Note: the PDK is modified. The flow below ran on ASAP7 with modified .lib files, in which the cells' delays, pin capacitances and power were randomly rescaled. The results are therefore not those of the original ASAP7. The other PDK files (.lef, .gds, wire RC) are unchanged.

**config.mk**
```make
export PLATFORM = asap7
export DESIGN_NAME = mem_stage
export DESIGN_NICKNAME = d
export VERILOG_FILES = /design/src/rtl/mem_stage_pkg.sv /design/src/rtl/mem_stage_data_mem.sv /design/src/rtl/mem_stage.sv
export SDC_FILE = /design/constraint.sdc
export NUM_CORES = 2
export LEC_CHECK = 0
export BUFFER_PORTS_ARGS = -buffer_cell BUFx2_ASAP7_75t_R
export CAP_MARGIN = 20
export CORE_AREA = 1 1 46.4 69.2
export CORNER = TC
export CTS_BUF_LIST = BUFx4_ASAP7_75t_R BUFx8_ASAP7_75t_R
export DETAILED_ROUTE_END_ITERATION = 8
export DIE_AREA = 0 0 47.4 70.2
export MAX_ROUTING_LAYER = M5
export PLACE_DENSITY = 0.49
export SETUP_SLACK_MARGIN = 20.0
export SYNTH_ARGS = -nofsm -noshare
export SYNTH_HDL_FRONTEND = slang
export SYNTH_HIERARCHICAL = 1
export SYNTH_MINIMUM_KEEP_SIZE = 0
export SYNTH_SLANG_ARGS = --single-unit
export TC_NLDM_LIB_FILES = /design/modified/asap7sc7p5t_AO_RVT_TT_nldm_211120.lib /design/modified/asap7sc7p5t_INVBUF_RVT_TT_nldm_220122.lib /design/modified/asap7sc7p5t_OA_RVT_TT_nldm_211120.lib /design/modified/asap7sc7p5t_SIMPLE_RVT_TT_nldm_211120.lib /design/modified/asap7sc7p5t_SEQ_RVT_TT_nldm_220123.lib
```
**constraint.sdc**
```tcl
# times in ps, capacitances in fF
create_clock -name clk -period 546 [get_ports clk]
set_input_delay 27.3 -clock clk [delete_from_list [all_inputs] [get_ports clk]]
set_output_delay 27.3 -clock clk [all_outputs]
set_load 3 [all_outputs]
```
**src/rtl/mem_stage_pkg.sv**
```systemverilog
// Shared constants for the MEM stage: opcodes, control-bit positions,
// access sizes and the memory-dump state encoding.
package mem_stage_pkg;

    localparam logic [5:0] OP_LB  = 6'h20;
    localparam logic [5:0] OP_LH  = 6'h21;
    localparam logic [5:0] OP_LW  = 6'h23;
    localparam logic [5:0] OP_LBU = 6'h24;
    localparam logic [5:0] OP_LHU = 6'h25;
    localparam logic [5:0] OP_SB  = 6'h28;
    localparam logic [5:0] OP_SH  = 6'h29;
    localparam logic [5:0] OP_SW  = 6'h2B;

    localparam int MEM_BRANCH = 2;
    localparam int MEM_WR     = 1;
    localparam int MEM_RD     = 0;

    localparam int WB_MEMTOREG = 1;
    localparam int WB_REGWRITE = 0;

    typedef enum logic [1:0] {
        ST_IDLE,
        ST_DUMP,
        ST_DONE
    } dump_state_t;

    typedef enum logic [1:0] {
        SZ_BYTE,
        SZ_HALF,
        SZ_WORD
    } acc_size_t;

    // Unknown opcodes fall back to a full-word access.
    function automatic acc_size_t op_size(input logic [5:0] op);
        acc_size_t sz;
        sz = SZ_WORD;
        unique case (1'b1)
            (op == OP_LB), (op == OP_LBU), (op == OP_SB): sz = SZ_BYTE;
            (op == OP_LH), (op == OP_LHU), (op == OP_SH): sz = SZ_HALF;
            default: sz = SZ_WORD;
        endcase
        return sz;
    endfunction

    function automatic logic op_signed(input logic [5:0] op);
        return (op == OP_LB) || (op == OP_LH);
    endfunction

endpackage

```
**src/rtl/mem_stage_data_mem.sv**
```systemverilog
// Data memory: byte-lane write on the falling edge, two async read
// ports (pipeline access and memory dump).
module data_mem
    import mem_stage_pkg::*;
#(
    parameter int MSB        = 31,
    parameter int DEPTH_LOG2 = 5
) (
    input  logic                    clk,
    input  logic [(MSB+1)/8-1:0]    we,
    input  logic [DEPTH_LOG2-1:0]   waddr,
    input  logic [MSB:0]            wdata,
    input  logic [DEPTH_LOG2-1:0]   raddr,
    output logic [MSB:0]            rdata,
    input  logic [DEPTH_LOG2-1:0]   daddr,
    output logic [MSB:0]            ddata
);

    localparam int NB = (MSB + 1) / 8;

    logic [MSB:0] mem [2**DEPTH_LOG2];

    always_ff @(negedge clk) begin
        for (int b = 0; b < NB; b++) begin
            if (we[b]) begin
                mem[waddr][b*8 +: 8] <= wdata[b*8 +: 8];
            end
        end
    end

    assign rdata = mem[raddr];
    assign ddata = mem[daddr];

endmodule

```
**src/rtl/mem_stage.sv**
```systemverilog
// MEM pipeline stage: load/store alignment, MEM/WB register, and an
// optional memory-dump engine enabled by MEM_STAGE_DUMP_EN.
module mem_stage
    import mem_stage_pkg::*;
#(
    parameter int MSB        = 31,
    parameter int DEPTH_LOG2 = 5
) (
    input  logic                  clk,
    input  logic                  reset,
    input  logic                  db_ena,
    input  logic [MSB:0]          in_ALU,
    input  logic                  in_zero,
    input  logic [4:0]            in_addr_dest,
    input  logic [MSB:0]          in_wr_data,
    input  logic [2:0]            in_MEM,
    input  logic [1:0]            in_WB,
    input  logic [5:0]            in_opcode,
    input  logic                  in_PCend,
    output logic                  pc_src,
    output logic [MSB:0]          memwb_rd_data,
    output logic [MSB:0]          memwb_ALU,
    output logic [4:0]            memwb_addr_dest,
    output logic [1:0]            out_WB,
    output logic                  out_PCendMEM,
    output logic                  misalign,
    input  logic                  dump_req,
    output logic                  dump_busy,
    output logic                  dump_valid,
    output logic [DEPTH_LOG2-1:0] dump_addr,
    output logic [MSB:0]          dump_data
);

    localparam int NB = (MSB + 1) / 8;
    localparam int W  = DEPTH_LOG2;

    logic [W-1:0]  widx;
    logic [1:0]    off;
    acc_size_t     sz;
    logic          sgn;
    logic          is_rd;
    logic          is_wr;
    logic          mis_acc;
    logic          st_en;
    logic          dump_blk;
    logic [NB-1:0] we;
    logic [MSB:0]  wdata;
    logic [MSB:0]  rdata;
    logic [MSB:0]  lane;
    logic [MSB:0]  ld_val;
    logic [W-1:0]  daddr;
    logic [MSB:0]  ddata;
    logic          unused_alu_hi;

    assign widx  = in_ALU[W+1:2];
    assign off   = in_ALU[1:0];
    assign sz    = op_size(in_opcode);
    assign sgn   = op_signed(in_opcode);
    assign is_rd = in_MEM[MEM_RD];
    assign is_wr = in_MEM[MEM_WR];

    assign unused_alu_hi = |in_ALU[MSB:W+2];

    assign pc_src = in_MEM[MEM_BRANCH] & in_zero;

    assign mis_acc = ((sz == SZ_HALF) && off[0]) ||
                     ((sz == SZ_WORD) && (off != 2'b00));

    assign st_en = db_ena && is_wr && !mis_acc && !dump_blk;

    // Store data is replicated across lanes; the enables pick the lanes.
    always_comb begin
        we    = '0;
        wdata = in_wr_data;
        case (sz)
            SZ_BYTE: begin
                we[off] = st_en;
                wdata   = {NB{in_wr_data[7:0]}};
            end
            SZ_HALF: begin
                we[{off[1], 1'b0} +: 2] = {2{st_en}};
                wdata = {(NB/2){in_wr_data[15:0]}};
            end
            default: begin
                we = {NB{st_en}};
            end
        endcase
    end

    assign lane = rdata >> {off, 3'b000};

    always_comb begin
        ld_val = rdata;
        case (sz)
            SZ_BYTE: ld_val = {{(MSB-7){sgn & lane[7]}}, lane[7:0]};
            SZ_HALF: ld_val = {{(MSB-15){sgn & lane[15]}}, lane[15:0]};
            default: ld_val = rdata;
        endcase
    end

    data_mem #(
        .MSB       (MSB),
        .DEPTH_LOG2(DEPTH_LOG2)
    ) u_mem (
        .clk  (clk),
        .we   (we),
        .waddr(widx),
        .wdata(wdata),
        .raddr(widx),
        .rdata(rdata),
        .daddr(daddr),
        .ddata(ddata)
    );

    always_ff @(negedge clk or posedge reset) begin
        if (reset) begin
            memwb_rd_data   <= '0;
            memwb_ALU       <= '0;
            memwb_addr_dest <= '0;
            out_WB          <= '0;
            out_PCendMEM    <= 1'b0;
            misalign        <= 1'b0;
        end else if (db_ena) begin
            memwb_rd_data   <= (is_rd && !mis_acc) ? ld_val : '0;
            memwb_ALU       <= in_ALU;
            memwb_addr_dest <= in_addr_dest;
            out_WB          <= in_WB;
            out_PCendMEM    <= in_PCend;
            if ((is_rd || is_wr) && mis_acc) begin
                misalign <= 1'b1;
            end
        end
    end

`ifdef MEM_STAGE_DUMP_EN

    dump_state_t state;

    // Next word to present: restart at 0, else follow the last one shown.
    assign daddr    = dump_valid ? dump_addr + 1'b1 : '0;
    assign dump_blk = dump_busy;

    always_ff @(negedge clk or posedge reset) begin
        if (reset) begin
            state      <= ST_IDLE;
            dump_busy  <= 1'b0;
            dump_valid <= 1'b0;
            dump_addr  <= '0;
            dump_data  <= '0;
        end else begin
            case (state)
                ST_IDLE: begin
                    if (dump_req) begin
                        state      <= ST_DUMP;
                        dump_addr  <= '0;
                        dump_busy  <= 1'b1;
                        dump_valid <= 1'b0;
                    end
                end
                ST_DUMP: begin
                    if (dump_valid && (dump_addr == '1)) begin
                        state      <= ST_DONE;
                        dump_valid <= 1'b0;
                        dump_busy  <= 1'b0;
                    end else begin
                        dump_addr  <= daddr;
                        dump_data  <= ddata;
                        dump_valid <= 1'b1;
                    end
                end
                ST_DONE: begin
                    if (!dump_req) begin
                        state <= ST_IDLE;
                    end
                end
                default: state <= ST_IDLE;
            endcase
        end
    end

`else

    logic unused_dump;

    assign daddr       = '0;
    assign dump_blk    = 1'b0;
    assign dump_busy   = 1'b0;
    assign dump_valid  = 1'b0;
    assign dump_addr   = '0;
    assign dump_data   = '0;
    assign unused_dump = dump_req | (|ddata);

`endif

endmodule

```
**asap7_excerpts/config.mk**
```make
# Some lines of asap7/config.mk
# The design's config.mk overrides what is set with ?=.
export DONT_USE_CELLS          = *x1p*_ASAP7* *xp*_ASAP7*
export DONT_USE_CELLS          += SDF* ICG*
export IO_PLACER_H             ?= M4
export IO_PLACER_V             ?= M5
export PLACE_DENSITY ?= 0.60
export MIN_ROUTING_LAYER       ?= M2
export MIN_CLK_ROUTING_LAYER   ?= M4
export MAX_ROUTING_LAYER       ?= M7
```
**asap7_excerpts/tech.lef**
```lef
# Some lines of asap7/lef/asap7_tech_1x_201209.lef
LAYER M1
  TYPE ROUTING ;
  DIRECTION VERTICAL ;
  PITCH 0.036 ;
  WIDTH 0.018 ;
END M1
LAYER M2
  TYPE ROUTING ;
  DIRECTION HORIZONTAL ;
  WIDTH 0.018 ;
  PITCH 0.045 0.036 ;
END M2
LAYER M3
  TYPE ROUTING ;
  DIRECTION VERTICAL ;
  PITCH 0.036 ;
  WIDTH 0.018 ;
END M3
LAYER M4
  TYPE ROUTING ;
  DIRECTION HORIZONTAL ;
  PITCH 0.048 ;
  WIDTH 0.024 ;
END M4
LAYER M5
  TYPE ROUTING ;
  DIRECTION VERTICAL ;
  PITCH 0.048 ;
  WIDTH 0.024 ;
END M5
LAYER M6
  TYPE ROUTING ;
  DIRECTION HORIZONTAL ;
  PITCH 0.064 ;
  WIDTH 0.032 ;
END M6
LAYER M7
  TYPE ROUTING ;
  DIRECTION VERTICAL ;
  PITCH 0.064 ;
  WIDTH 0.032 ;
  TYPE ROUTING ;
  DIRECTION VERTICAL ;
END M7
# Some lines of asap7/lef/asap7sc7p5t_28_R_1x_220121a.lef
SITE asap7sc7p5t
  CLASS CORE ;
  SIZE 0.054 BY 0.270 ;
END asap7sc7p5t
```
**asap7_excerpts/setRC.tcl**
```tcl
# Some lines of asap7/setRC.tcl
# Resistance in kohm and capacitance in fF, per um of wire. Final timing uses extracted values instead.
set_layer_rc -layer M2 -resistance 4.62311E-02 -capacitance 1.84542E-01
set_layer_rc -layer M3 -resistance 3.63251E-02 -capacitance 1.53955E-01
set_layer_rc -layer M4 -resistance 2.03083E-02 -capacitance 1.89434E-01
set_layer_rc -layer M5 -resistance 1.93005E-02 -capacitance 1.71593E-01
set_layer_rc -layer M6 -resistance 1.18619E-02 -capacitance 1.76146E-01
set_layer_rc -layer M7 -resistance 1.25311E-02 -capacitance 1.47030E-01
set_wire_rc -signal -resistance 3.23151E-02 -capacitance 1.73323E-01
set_wire_rc -clock -resistance 5.13971E-02 -capacitance 1.44549E-01
```
**asap7_excerpts/modified/cells.lib**
```liberty
/* modified .lib (not the original values) */
/* An excerpt, not the whole library; the values are the modified ones that the flow read. Cells:
   for some kinds of gate, the type with the most instances after synthesis. The tables are samples,
   cut to their first index points. All files have the units and conditions of the first. Other
   cells, attributes and tables are omitted. */
/* /design/modified/asap7sc7p5t_AO_RVT_TT_nldm_211120.lib (modified) */
library (asap7sc7p5t_AO_RVT_TT_nldm_211120) {
  delay_model : table_lookup;
  capacitive_load_unit (1,ff);
  leakage_power_unit : "1pW";
  time_unit : "1ps";
  voltage_unit : "1V";
  input_threshold_pct_fall : 50;
  input_threshold_pct_rise : 50;
  nom_voltage : 0.7;
  output_threshold_pct_fall : 50;
  output_threshold_pct_rise : 50;
  slew_lower_threshold_pct_fall : 10;
  slew_lower_threshold_pct_rise : 10;
  slew_upper_threshold_pct_fall : 90;
  slew_upper_threshold_pct_rise : 90;
  lu_table_template (delay_template_7x7_x1) {
    variable_1 : input_net_transition;
    variable_2 : total_output_net_capacitance;
  }
  cell (AO21x1_ASAP7_75t_R) {
    area : 0.08748;
    leakage_power () {
      value : 197.773;
    }
    pin (Y) {
      direction : output;
      function : "(A1 * A2) + (B)";
      timing () {
        related_pin : "A1";
        timing_sense : positive_unate;
        timing_type : combinational;
        cell_rise (delay_template_7x7_x1) {
          index_1 ("5, 10, 20");
          index_2 ("0.72, 1.44, 2.88");
          values ( \
            "14.6408, 17.5144, 22.7361", \
            "15.6136, 18.4858, 23.7027", \
            "17.4006, 20.2759, 25.5034" \
          );
        }
      }
    }
    pin (A1) {
      direction : input;
      capacitance : 0.639429;
      rise_capacitance : 0.639429;
      fall_capacitance : 0.629601;
    }
    pin (A2) {
      direction : input;
      capacitance : 0.655523;
      rise_capacitance : 0.655523;
      fall_capacitance : 0.655051;
    }
    pin (B) {
      direction : input;
      capacitance : 0.656348;
      rise_capacitance : 0.649186;
      fall_capacitance : 0.656348;
    }
  }
}
/* /design/modified/asap7sc7p5t_INVBUF_RVT_TT_nldm_220122.lib (modified) */
library (asap7sc7p5t_INVBUF_RVT_TT_nldm_211120) {
  lu_table_template (delay_template_7x7_x1) {
    variable_1 : input_net_transition;
    variable_2 : total_output_net_capacitance;
  }
  cell (BUFx2_ASAP7_75t_R) {
    area : 0.0729;
    leakage_power () {
      value : 302.866;
    }
    pin (Y) {
      direction : output;
      function : "A";
      timing () {
        related_pin : "A";
        timing_sense : positive_unate;
        timing_type : combinational;
        cell_rise (delay_template_7x7_x1) {
          index_1 ("5, 10, 20");
          index_2 ("1.44, 2.88, 5.76");
          values ( \
            "9.42651, 11.2721, 14.5978", \
            "10.416, 12.2228, 15.6095", \
            "12.2142, 14.0333, 17.3443" \
          );
        }
      }
    }
    pin (A) {
      direction : input;
      capacitance : 0.470166;
      rise_capacitance : 0.470166;
      fall_capacitance : 0.470122;
    }
  }
  cell (INVx1_ASAP7_75t_R) {
    area : 0.04374;
    leakage_power () {
      value : 96.6901;
    }
    pin (Y) {
      direction : output;
      function : "!A";
      timing () {
        related_pin : "A";
        timing_sense : negative_unate;
        timing_type : combinational;
        cell_rise (delay_template_7x7_x1) {
          index_1 ("5, 10");
          index_2 ("0.72, 1.44, 2.88");
          values ( \
            "6.76901, 9.64443, 15.264", \
            "8.52537, 11.3836, 16.9666" \
          );
        }
      }
    }
    pin (A) {
      direction : input;
      capacitance : 0.731515;
      rise_capacitance : 0.731515;
      fall_capacitance : 0.731183;
    }
  }
}
/* /design/modified/asap7sc7p5t_OA_RVT_TT_nldm_211120.lib (modified) */
library (asap7sc7p5t_OA_RVT_TT_nldm_211120) {
  lu_table_template (delay_template_7x7_x1) {
    variable_1 : input_net_transition;
    variable_2 : total_output_net_capacitance;
  }
  power_lut_template (power_template_7x7_x1) {
    variable_1 : input_transition_time;
    variable_2 : total_output_net_capacitance;
  }
  cell (OA211x2_ASAP7_75t_R) {
    area : 0.11664;
    leakage_power () {
      value : 293.125;
    }
    pin (Y) {
      direction : output;
      function : "(A1 * B * C) + (A2 * B * C)";
      timing () {
        related_pin : "A1";
        timing_sense : positive_unate;
        timing_type : combinational;
        cell_rise (delay_template_7x7_x1) {
          index_1 ("5, 10, 20");
          index_2 ("1.44, 2.88");
          values ( \
            "25.2677, 29.289", \
            "26.6211, 30.6473", \
            "29.5938, 33.6056" \
          );
        }
      }
      internal_power () {
        related_pin : "C";
        when : "(!A1 * A2 * B)";
        rise_power (power_template_7x7_x1) {
          index_1 ("5, 10");
          index_2 ("1.44, 2.88, 5.76");
          values ( \
            "0.153259, 0.158293, 0.164725", \
            "0.151654, 0.156801, 0.163675" \
          );
        }
      }
    }
    pin (A1) {
      direction : input;
      capacitance : 0.47833;
      rise_capacitance : 0.473461;
      fall_capacitance : 0.47833;
    }
    pin (A2) {
      direction : input;
      capacitance : 0.50657;
      rise_capacitance : 0.506318;
      fall_capacitance : 0.50657;
    }
    pin (B) {
      direction : input;
      capacitance : 0.385936;
      rise_capacitance : 0.385936;
      fall_capacitance : 0.379798;
    }
    pin (C) {
      direction : input;
      capacitance : 0.396365;
      rise_capacitance : 0.396365;
      fall_capacitance : 0.387939;
    }
  }
}
/* /design/modified/asap7sc7p5t_SIMPLE_RVT_TT_nldm_211120.lib (modified) */
library (asap7sc7p5t_SIMPLE_RVT_TT_nldm_211120) {
  lu_table_template (delay_template_7x7_x1) {
    variable_1 : input_net_transition;
    variable_2 : total_output_net_capacitance;
  }
  power_lut_template (power_template_7x7_x1) {
    variable_1 : input_transition_time;
    variable_2 : total_output_net_capacitance;
  }
  cell (AND3x1_ASAP7_75t_R) {
    area : 0.08748;
    leakage_power () {
      value : 250.892;
    }
    pin (Y) {
      direction : output;
      function : "(A * B * C)";
      timing () {
        related_pin : "A";
        timing_sense : positive_unate;
        timing_type : combinational;
        cell_rise (delay_template_7x7_x1) {
          index_1 ("5, 10");
          index_2 ("0.72, 1.44");
          values ( \
            "17.7416, 20.8053", \
            "18.7912, 21.8932" \
          );
        }
      }
    }
    pin (A) {
      direction : input;
      capacitance : 0.542575;
      rise_capacitance : 0.541974;
      fall_capacitance : 0.542575;
    }
    pin (B) {
      direction : input;
      capacitance : 0.508774;
      rise_capacitance : 0.508774;
      fall_capacitance : 0.497813;
    }
    pin (C) {
      direction : input;
      capacitance : 0.508107;
      rise_capacitance : 0.508107;
      fall_capacitance : 0.496135;
    }
  }
  cell (NAND2x1_ASAP7_75t_R) {
    area : 0.08748;
    leakage_power () {
      value : 174.26;
    }
    pin (Y) {
      direction : output;
      function : "(!A) + (!B)";
      timing () {
        related_pin : "A";
        timing_sense : negative_unate;
        timing_type : combinational;
        cell_rise (delay_template_7x7_x1) {
          index_1 ("5, 10");
          index_2 ("0.72, 1.44, 2.88");
          values ( \
            "5.70741, 7.33772, 10.5175", \
            "6.65088, 8.3347, 11.5039" \
          );
        }
      }
      internal_power () {
        related_pin : "B";
        rise_power (power_template_7x7_x1) {
          index_1 ("5, 10");
          index_2 ("0.72, 1.44, 2.88");
          values ( \
            "0.108581, 0.1129, 0.116399", \
            "0.10431, 0.107694, 0.111608" \
          );
        }
      }
    }
    pin (A) {
      direction : input;
      capacitance : 0.910968;
      rise_capacitance : 0.910968;
      fall_capacitance : 0.877653;
    }
    pin (B) {
      direction : input;
      capacitance : 0.911105;
      rise_capacitance : 0.909736;
      fall_capacitance : 0.911105;
    }
  }
  cell (NOR2x1_ASAP7_75t_R) {
    area : 0.08748;
    leakage_power () {
      value : 146.072;
    }
    pin (Y) {
      direction : output;
      function : "(!A * !B)";
      timing () {
        related_pin : "A";
        timing_sense : negative_unate;
        timing_type : combinational;
        cell_rise (delay_template_7x7_x1) {
          index_1 ("5, 10, 20");
          index_2 ("0.72, 1.44");
          values ( \
            "9.30614, 12.1194", \
            "10.8138, 13.6492", \
            "13.2076, 16.3627" \
          );
        }
      }
    }
    pin (A) {
      direction : input;
      capacitance : 0.931265;
      rise_capacitance : 0.896281;
      fall_capacitance : 0.931265;
    }
    pin (B) {
      direction : input;
      capacitance : 0.945977;
      rise_capacitance : 0.945977;
      fall_capacitance : 0.94368;
    }
  }
  cell (OR3x1_ASAP7_75t_R) {
    area : 0.08748;
    leakage_power () {
      value : 146.204;
    }
    pin (Y) {
      direction : output;
      function : "(A) + (B) + (C)";
      timing () {
        related_pin : "A";
        timing_sense : positive_unate;
        timing_type : combinational;
        cell_rise (delay_template_7x7_x1) {
          index_1 ("5, 10, 20");
          index_2 ("0.72, 1.44, 2.88");
          values ( \
            "13.3047, 16.365, 22.1807", \
            "14.9804, 18.0349, 23.8598", \
            "17.8554, 20.9173, 26.7486" \
          );
        }
      }
    }
    pin (A) {
      direction : input;
      capacitance : 0.561934;
      rise_capacitance : 0.561934;
      fall_capacitance : 0.559941;
    }
    pin (B) {
      direction : input;
      capacitance : 0.525409;
      rise_capacitance : 0.514656;
      fall_capacitance : 0.525409;
    }
    pin (C) {
      direction : input;
      capacitance : 0.525681;
      rise_capacitance : 0.513924;
      fall_capacitance : 0.525681;
    }
  }
  cell (TIEHIx1_ASAP7_75t_R) {
    area : 0.04374;
    leakage_power () {
      value : 1.99041;
    }
    pin (H) {
      direction : output;
      function : "1";
    }
  }
  cell (XNOR2x2_ASAP7_75t_R) {
    area : 0.16038;
    leakage_power () {
      value : 387.921;
    }
    pin (Y) {
      direction : output;
      function : "(A * B) + (!A * !B)";
      timing () {
        related_pin : "A";
        timing_sense : positive_unate;
        timing_type : combinational;
        when : "B";
        cell_rise (delay_template_7x7_x1) {
          index_1 ("5, 10, 20");
          index_2 ("1.44, 2.88");
          values ( \
            "14.5237, 16.9748", \
            "15.2894, 17.7402", \
            "16.7805, 19.2231" \
          );
        }
      }
    }
    pin (A) {
      direction : input;
      capacitance : 0.904569;
      rise_capacitance : 0.900605;
      fall_capacitance : 0.904569;
    }
    pin (B) {
      direction : input;
      capacitance : 0.874524;
      rise_capacitance : 0.874524;
      fall_capacitance : 0.777266;
    }
  }
}
/* /design/modified/asap7sc7p5t_SEQ_RVT_TT_nldm_220123.lib (modified) */
library (asap7sc7p5t_SEQ_RVT_TT_nldm_220123) {
  lu_table_template (delay_template_7x7) {
    variable_1 : input_net_transition;
    variable_2 : total_output_net_capacitance;
  }
  power_lut_template (passive_power_template_7x1) {
    variable_1 : input_transition_time;
  }
  cell (DFFLQNx1_ASAP7_75t_R) {
    area : 0.2916;
    leakage_power () {
      value : 408.932;
    }
    pin (QN) {
      direction : output;
      function : "IQN";
      timing () {
        related_pin : "CLK";
        timing_sense : non_unate;
        timing_type : falling_edge;
        cell_rise (delay_template_7x7) {
          index_1 ("5, 10, 20");
          index_2 ("0.72, 1.44, 2.88");
          values ( \
            "26.1585, 28.9464, 33.4548", \
            "27.1239, 29.9126, 34.4223", \
            "29.1767, 31.9666, 36.4747" \
          );
        }
      }
    }
    pin (CLK) {
      direction : input;
      capacitance : 0.57693;
      rise_capacitance : 0.576316;
      fall_capacitance : 0.57693;
      internal_power () {
        when : "(!D * !QN)";
        rise_power (passive_power_template_7x1) {
          index_1 ("5, 10");
          values ( \
            "0.360417, 0.357587" \
          );
        }
      }
    }
    pin (D) {
      direction : input;
      capacitance : 0.670002;
      rise_capacitance : 0.670002;
      fall_capacitance : 0.665788;
    }
    ff (IQN,IQNN) {
      clocked_on : "!CLK";
      next_state : "!D";
    }
  }
}
```
# results with the modified .lib
=== Word level (Yosys, flattened, before mapping) ===
Memories as Yosys holds them, arrays and structs flattened.
Index checks and enable logic that the tools add are counted.

* Flip-flop bits (word level): 73
* Input bits: 86
* Memories kept: 1
* Output and inout bits: 113
* Word-level logic and storage cells: 57
* Memory bits (writable): 1024

{| class="wikitable"
|+ Memories
! name !! words !! bits a word !! rd ports !! clocked after Yosys merged registers in !! write ports !! line !! text
|-
| u_mem.mem || 32 || 32 || 1 || 0 || 1 || mem_stage_data_mem.sv:21 || <nowiki>logic [MSB:0] mem [2**DEPTH_LOG2];</nowiki>
|}

* Bitwise logic cells: 5
* Reductions and logical operators: 16
* Eq/ne operators: 8
* Add/subtract/negate cells: 1
* Shifts and indexed selects: 3
* Magnitude comparators: 2
* Multiplexer cells: 15

{| class="wikitable"
|+ Operators with widths
! cell !! count
|-
| $pmux W32 S2 || 2
|-
| $eq A6 B6 Y1 const B || 6
|-
| $mux W32 || 1
|-
| $shr A32 B5 Y16 || 1
|-
| $mux W1 || 9
|-
| $and A4 B4 Y4 || 2
|-
| $pmux W4 S2 || 1
|-
| $logic_and A1 B1 Y1 || 7
|-
| $reduce_or A3 Y1 || 2
|-
| $neg A2 Y4 || 1
|-
| $pmux W2 S2 || 1
|-
| $shift A2 B4 Y4 const A || 1
|-
| $shiftx A2 B4 Y4 || 1
|-
| $and A1 B1 Y1 || 3
|-
| $logic_or A1 B1 Y1 || 3
|-
| $lt A2 B3 Y1 const B || 1
|-
| $demux W1 S2 || 1
|-
| $eq A2 B1 Y1 const B || 1
|-
| $eq A2 B2 Y1 const B || 1
|-
| $ge A2 B1 Y1 const B || 1
|-
| $logic_not A2 Y1 || 1
|-
| $reduce_and A2 Y1 || 1
|-
| $reduce_bool A2 Y1 || 1
|-
| $logic_not A1 Y1 || 1
|}

=== Depth between registers and ports, before layout ===
* Depth after elaboration: 13
* Mapped depth: 15
* Mapped depth without buffers: 10

=== Cells and area by module ===
The synthesis kept the hierarchy.

{| class="wikitable"
|+ Modules (own cells, without submodules)
! module !! area an instance (um^2) !! seq. area each (um^2) !! times used !! cells an instance
|-
| data_mem || 853.367 || 298.598 || 1 || 7301
|-
| mem_stage || 66.514 || 27.673 || 1 || 528
|}

=== Use of the excerpt's cells after synthesis ===
{| class="wikitable"
|+ Instances and area
! cell type !! count !! total area (um^2)
|-
| NAND2x1 || 1599 || 139.881
|-
| DFFLQNx1 || 1024 || 298.598
|-
| OA211x2 || 904 || 105.443
|-
| INVx1 || 802 || 35.079
|-
| AO21x1 || 722 || 63.161
|-
| BUFx2 || 656 || 47.822
|-
| AND3x1 || 514 || 44.965
|-
| OR3x1 || 234 || 20.470
|-
| NOR2x1 || 121 || 10.585
|-
| XNOR2x2 || 2 || 0.321
|-
| TIEHIx1 || 1 || 0.044
|-
| other types (28) || 1250 || 153.513
|-
| total || 7829 || 919.881
|}

# results with the modified .lib
==> implementation parameters <==
Parameter                              Value

Layout
  Number of diodes    0
  Filler cells    13749
  Area of combinational cells with multiple inputs    364 um2
  Fraction of layout cells with a size suffix above 1    31.0%
  Signed area change from the synthesized netlist to the final layout    11.8%
  Sequential standard cell area    326 um2
  Non-Filler Instances    7426
  Number of nets in the layout    6788

STA
  Measured slew at the worst slew-check pin    134 ps
  Final hold vios    0
  Rel. slew slack    58.2%
  Post-Route Setup TNS    -140 ps
  Clk_skew    6.45 ps
  Final setup margin    -16.3 ps
  Hold Worst Slack    between 30 and 40 ps
  Total setup violations reported at the end of the flow    19
  Final count of pins violating max slew    0
  Setup repair after global routing missed its margin    yes

Clocking
  Cts hold-fix bufs    0
  Root Driver    BUFx8_ASAP7_75t_R
  Clock Tree Buf Depth    4
  Clock H-tree levels    4
  Num Clock Sinks    1097
  Inserted Clock Buffers    161
  Clock-pin slew of the registers on the worst-case setup and hold paths    8 ps
  Clock Latency Late Sink    between 70 and 80 ps
  TritonCTS clock tree    built

Worst setup path
  Class of the most critical setup path    input pin to flip-flop
  Endpoint required time on the critical path    340 ps
  Crit path arrival time    roughly 360 ps
  Sort of element at the end of the critical path    flip-flop
  Worst Path Max Fanout    77
  Category of the worst setup path launch point    input pin

Floorplanning
  Area of the core region    just over 3000 um2
  Starting Density    24.8%
  Die Y-Extent    about 70 um
  Die area    3330 um2
  Total I/O pin count    between 150 and 200
  Row Count    252
  Die width    47.4 um

Pwr
  Pwr per Cell Area    between 5000 and 6000 nW/um2
  Leak    1.58 uW
  Power Total    about 5100 uW
  Max VDD drop    slightly below 2 mV

Global routing
  Total global routing track utilization    10.9%
  Pin count of the biggest net entering global routing    90
  GRT overflow    0
  First-pass GRT wire length    33800 um
  Number of global-route vias before repair    49924

Placement
  Number of buffers added on ports    roughly 160
  Number of placed instances, taps included    approximately 7100
  Global placement routability congestion    0.679
  Sum of net half-perimeters after detailed placement    17500 um

Logic synthesis
  Mean Syn Cell Area    0.123 um2
  Cells after synthesis    6235
  Yosys synthesis warning count    33
  Area of the mapped netlist    approximately 770 um2

Routing
  DRC violations left    0
  Number of antenna-violating nets in the routed design    0
  Via count of the routed design    57506
  Drt initial violations    1215
  WL final    24200 um
  Number of vias per cell    7.74
  Number of optimization iterations in the first detailed-route pass    4
  Average wire length per cell after detail routing    3.26 um

Outcome
  Violations in the final reports    setup timing
  Status    finished, violations left

Flow run
  Max-cap viol count    0

Hold path
  Path class of the lowest-slack min-delay path    flip-flop to flip-flop
## cell type report
type | count | share of cell area [%]
Multi-Input combinational cell | 3818 | 42.5
Sequential cell | 1097 | 38.1
Timing Repair Buffer | 716 | 8.34
Clock buffer | 227 | 4.10
Inverter | 723 | 3.73
Tap cell | 631 | 2.15
Clock inverter | 102 | 0.572
Tie cell | 112 | 0.572
## layout by cell type, fill, tap and decap left out, types with 6 or more instances in the layout
| cell type | n |
|---|---|
| AND2x2_ASAP7_75t_R | 63 |
| AND3x1_ASAP7_75t_R | 514 |
| AND4x1_ASAP7_75t_R | 21 |
| AO21x1_ASAP7_75t_R | 663 |
| AO221x1_ASAP7_75t_R | 25 |
| AO22x1_ASAP7_75t_R | 23 |
| AO32x1_ASAP7_75t_R | 28 |
| AO33x2_ASAP7_75t_R | 24 |
| AOI22x1_ASAP7_75t_R | 6 |
| BUFx12f_ASAP7_75t_R | 14 |
| BUFx2_ASAP7_75t_R | 156 |
| BUFx3_ASAP7_75t_R | 395 |
| BUFx4_ASAP7_75t_R | 64 |
| BUFx6f_ASAP7_75t_R | 145 |
| BUFx8_ASAP7_75t_R | 164 |
| DFFASRHQNx1_ASAP7_75t_R | 73 |
| DFFLQNx1_ASAP7_75t_R | 1024 |
| INVx1_ASAP7_75t_R | 785 |
| INVx2_ASAP7_75t_R | 35 |
| NAND2x1_ASAP7_75t_R | 1091 |
| NOR2x1_ASAP7_75t_R | 91 |
| OA211x2_ASAP7_75t_R | 463 |
| OA21x2_ASAP7_75t_R | 537 |
| OAI21x1_ASAP7_75t_R | 9 |
| OAI22x1_ASAP7_75t_R | 9 |
| OR2x2_ASAP7_75t_R | 18 |
| OR3x1_ASAP7_75t_R | 139 |
| OR4x1_ASAP7_75t_R | 68 |
| TIEHIx1_ASAP7_75t_R | 73 |
| TIELOx1_ASAP7_75t_R | 39 |
## sequential cells by signal (all words and copies together) (netlist names)
register         cells
memwb_ALU           32
memwb_rd_data       32
memwb_addr_dest      5
u_mem/mem         1024
out_PCendMEM         1
out_WB               2
misalign             1
## repair_timing
item	CTS	global route
endpoints found under the setup margin	32	32
pin swaps	43	28
gates cloned	3	1
hold endpoints to repair	0	0
setup buffers	23	5
resized for setup	57	18
## worst paths after layout
| path | from | endpoint | slack [ps] | depth (start not counted) |
|---|---|---|---|---|
| setup / recovery | in_ALU[2] | memwb_rd_data[1] | -16 | 11 |
| hold / removal | memwb_rd_data[7] | memwb_rd_data[7] | 35 | 1 |
| setup reg to reg | u_mem/mem[10][31] | memwb_rd_data[9] | 221 | 11 |
| hold reg to reg | memwb_rd_data[7] | memwb_rd_data[7] | 35 | 1 |
| max in group asynchronous | reset | memwb_ALU[30] | 226 | 3 |
| min in group asynchronous | reset | misalign | 250 | 2 |
## power by group
part           internal (uW)  switching, uW  leakage (uW)  total (uW)
registers               2150           83.3         0.419        2240
logic                    299            416          1.06         716
clock network           1060           1040         0.110        2110
## critical path, cell delays in order
cell	delay, ps
BUFx12f_ASAP7_75t_R	8
BUFx6f_ASAP7_75t_R	11
BUFx6f_ASAP7_75t_R	19
OA211x2_ASAP7_75t_R	53
OR3x1_ASAP7_75t_R	31
AO33x2_ASAP7_75t_R	43
AO221x1_ASAP7_75t_R	32
AO21x1_ASAP7_75t_R	23
AO22x1_ASAP7_75t_R	23
AO22x1_ASAP7_75t_R	22
AO22x1_ASAP7_75t_R	22
## metrics by stage
stage | worst slack, ps | instance area (um2) | utilization [%]
3_3_place_gp | -104 | 811 | 26.3
3_5_place_dp | -101 | 811 | 26.3
2_1_floorplan | -42.1 | 776 | -
6_report | -16.3 | 857 | 27.8
5_1_grt | -11.7 | 857 | 27.8
4_1_cts | 3.10 | 856 | 27.7
## layer usage
metal | GRT usage [%] | part of all wire, % | wire (um) | up-vias
M6 | - | 0 | 0 | 0
M1 | - | - | - | 21625
M4 | 1.37 | 6.1 | 1470 | 342
M7 | - | 0 | 0 | -
M3 | 19.8 | 55 | 13300 | 2679
M2 | 17.6 | 37 | 8980 | 32860
M5 | 1.23 | 1.8 | 441 | 0
No activity file was read; power rests on OpenSTA's default activity.
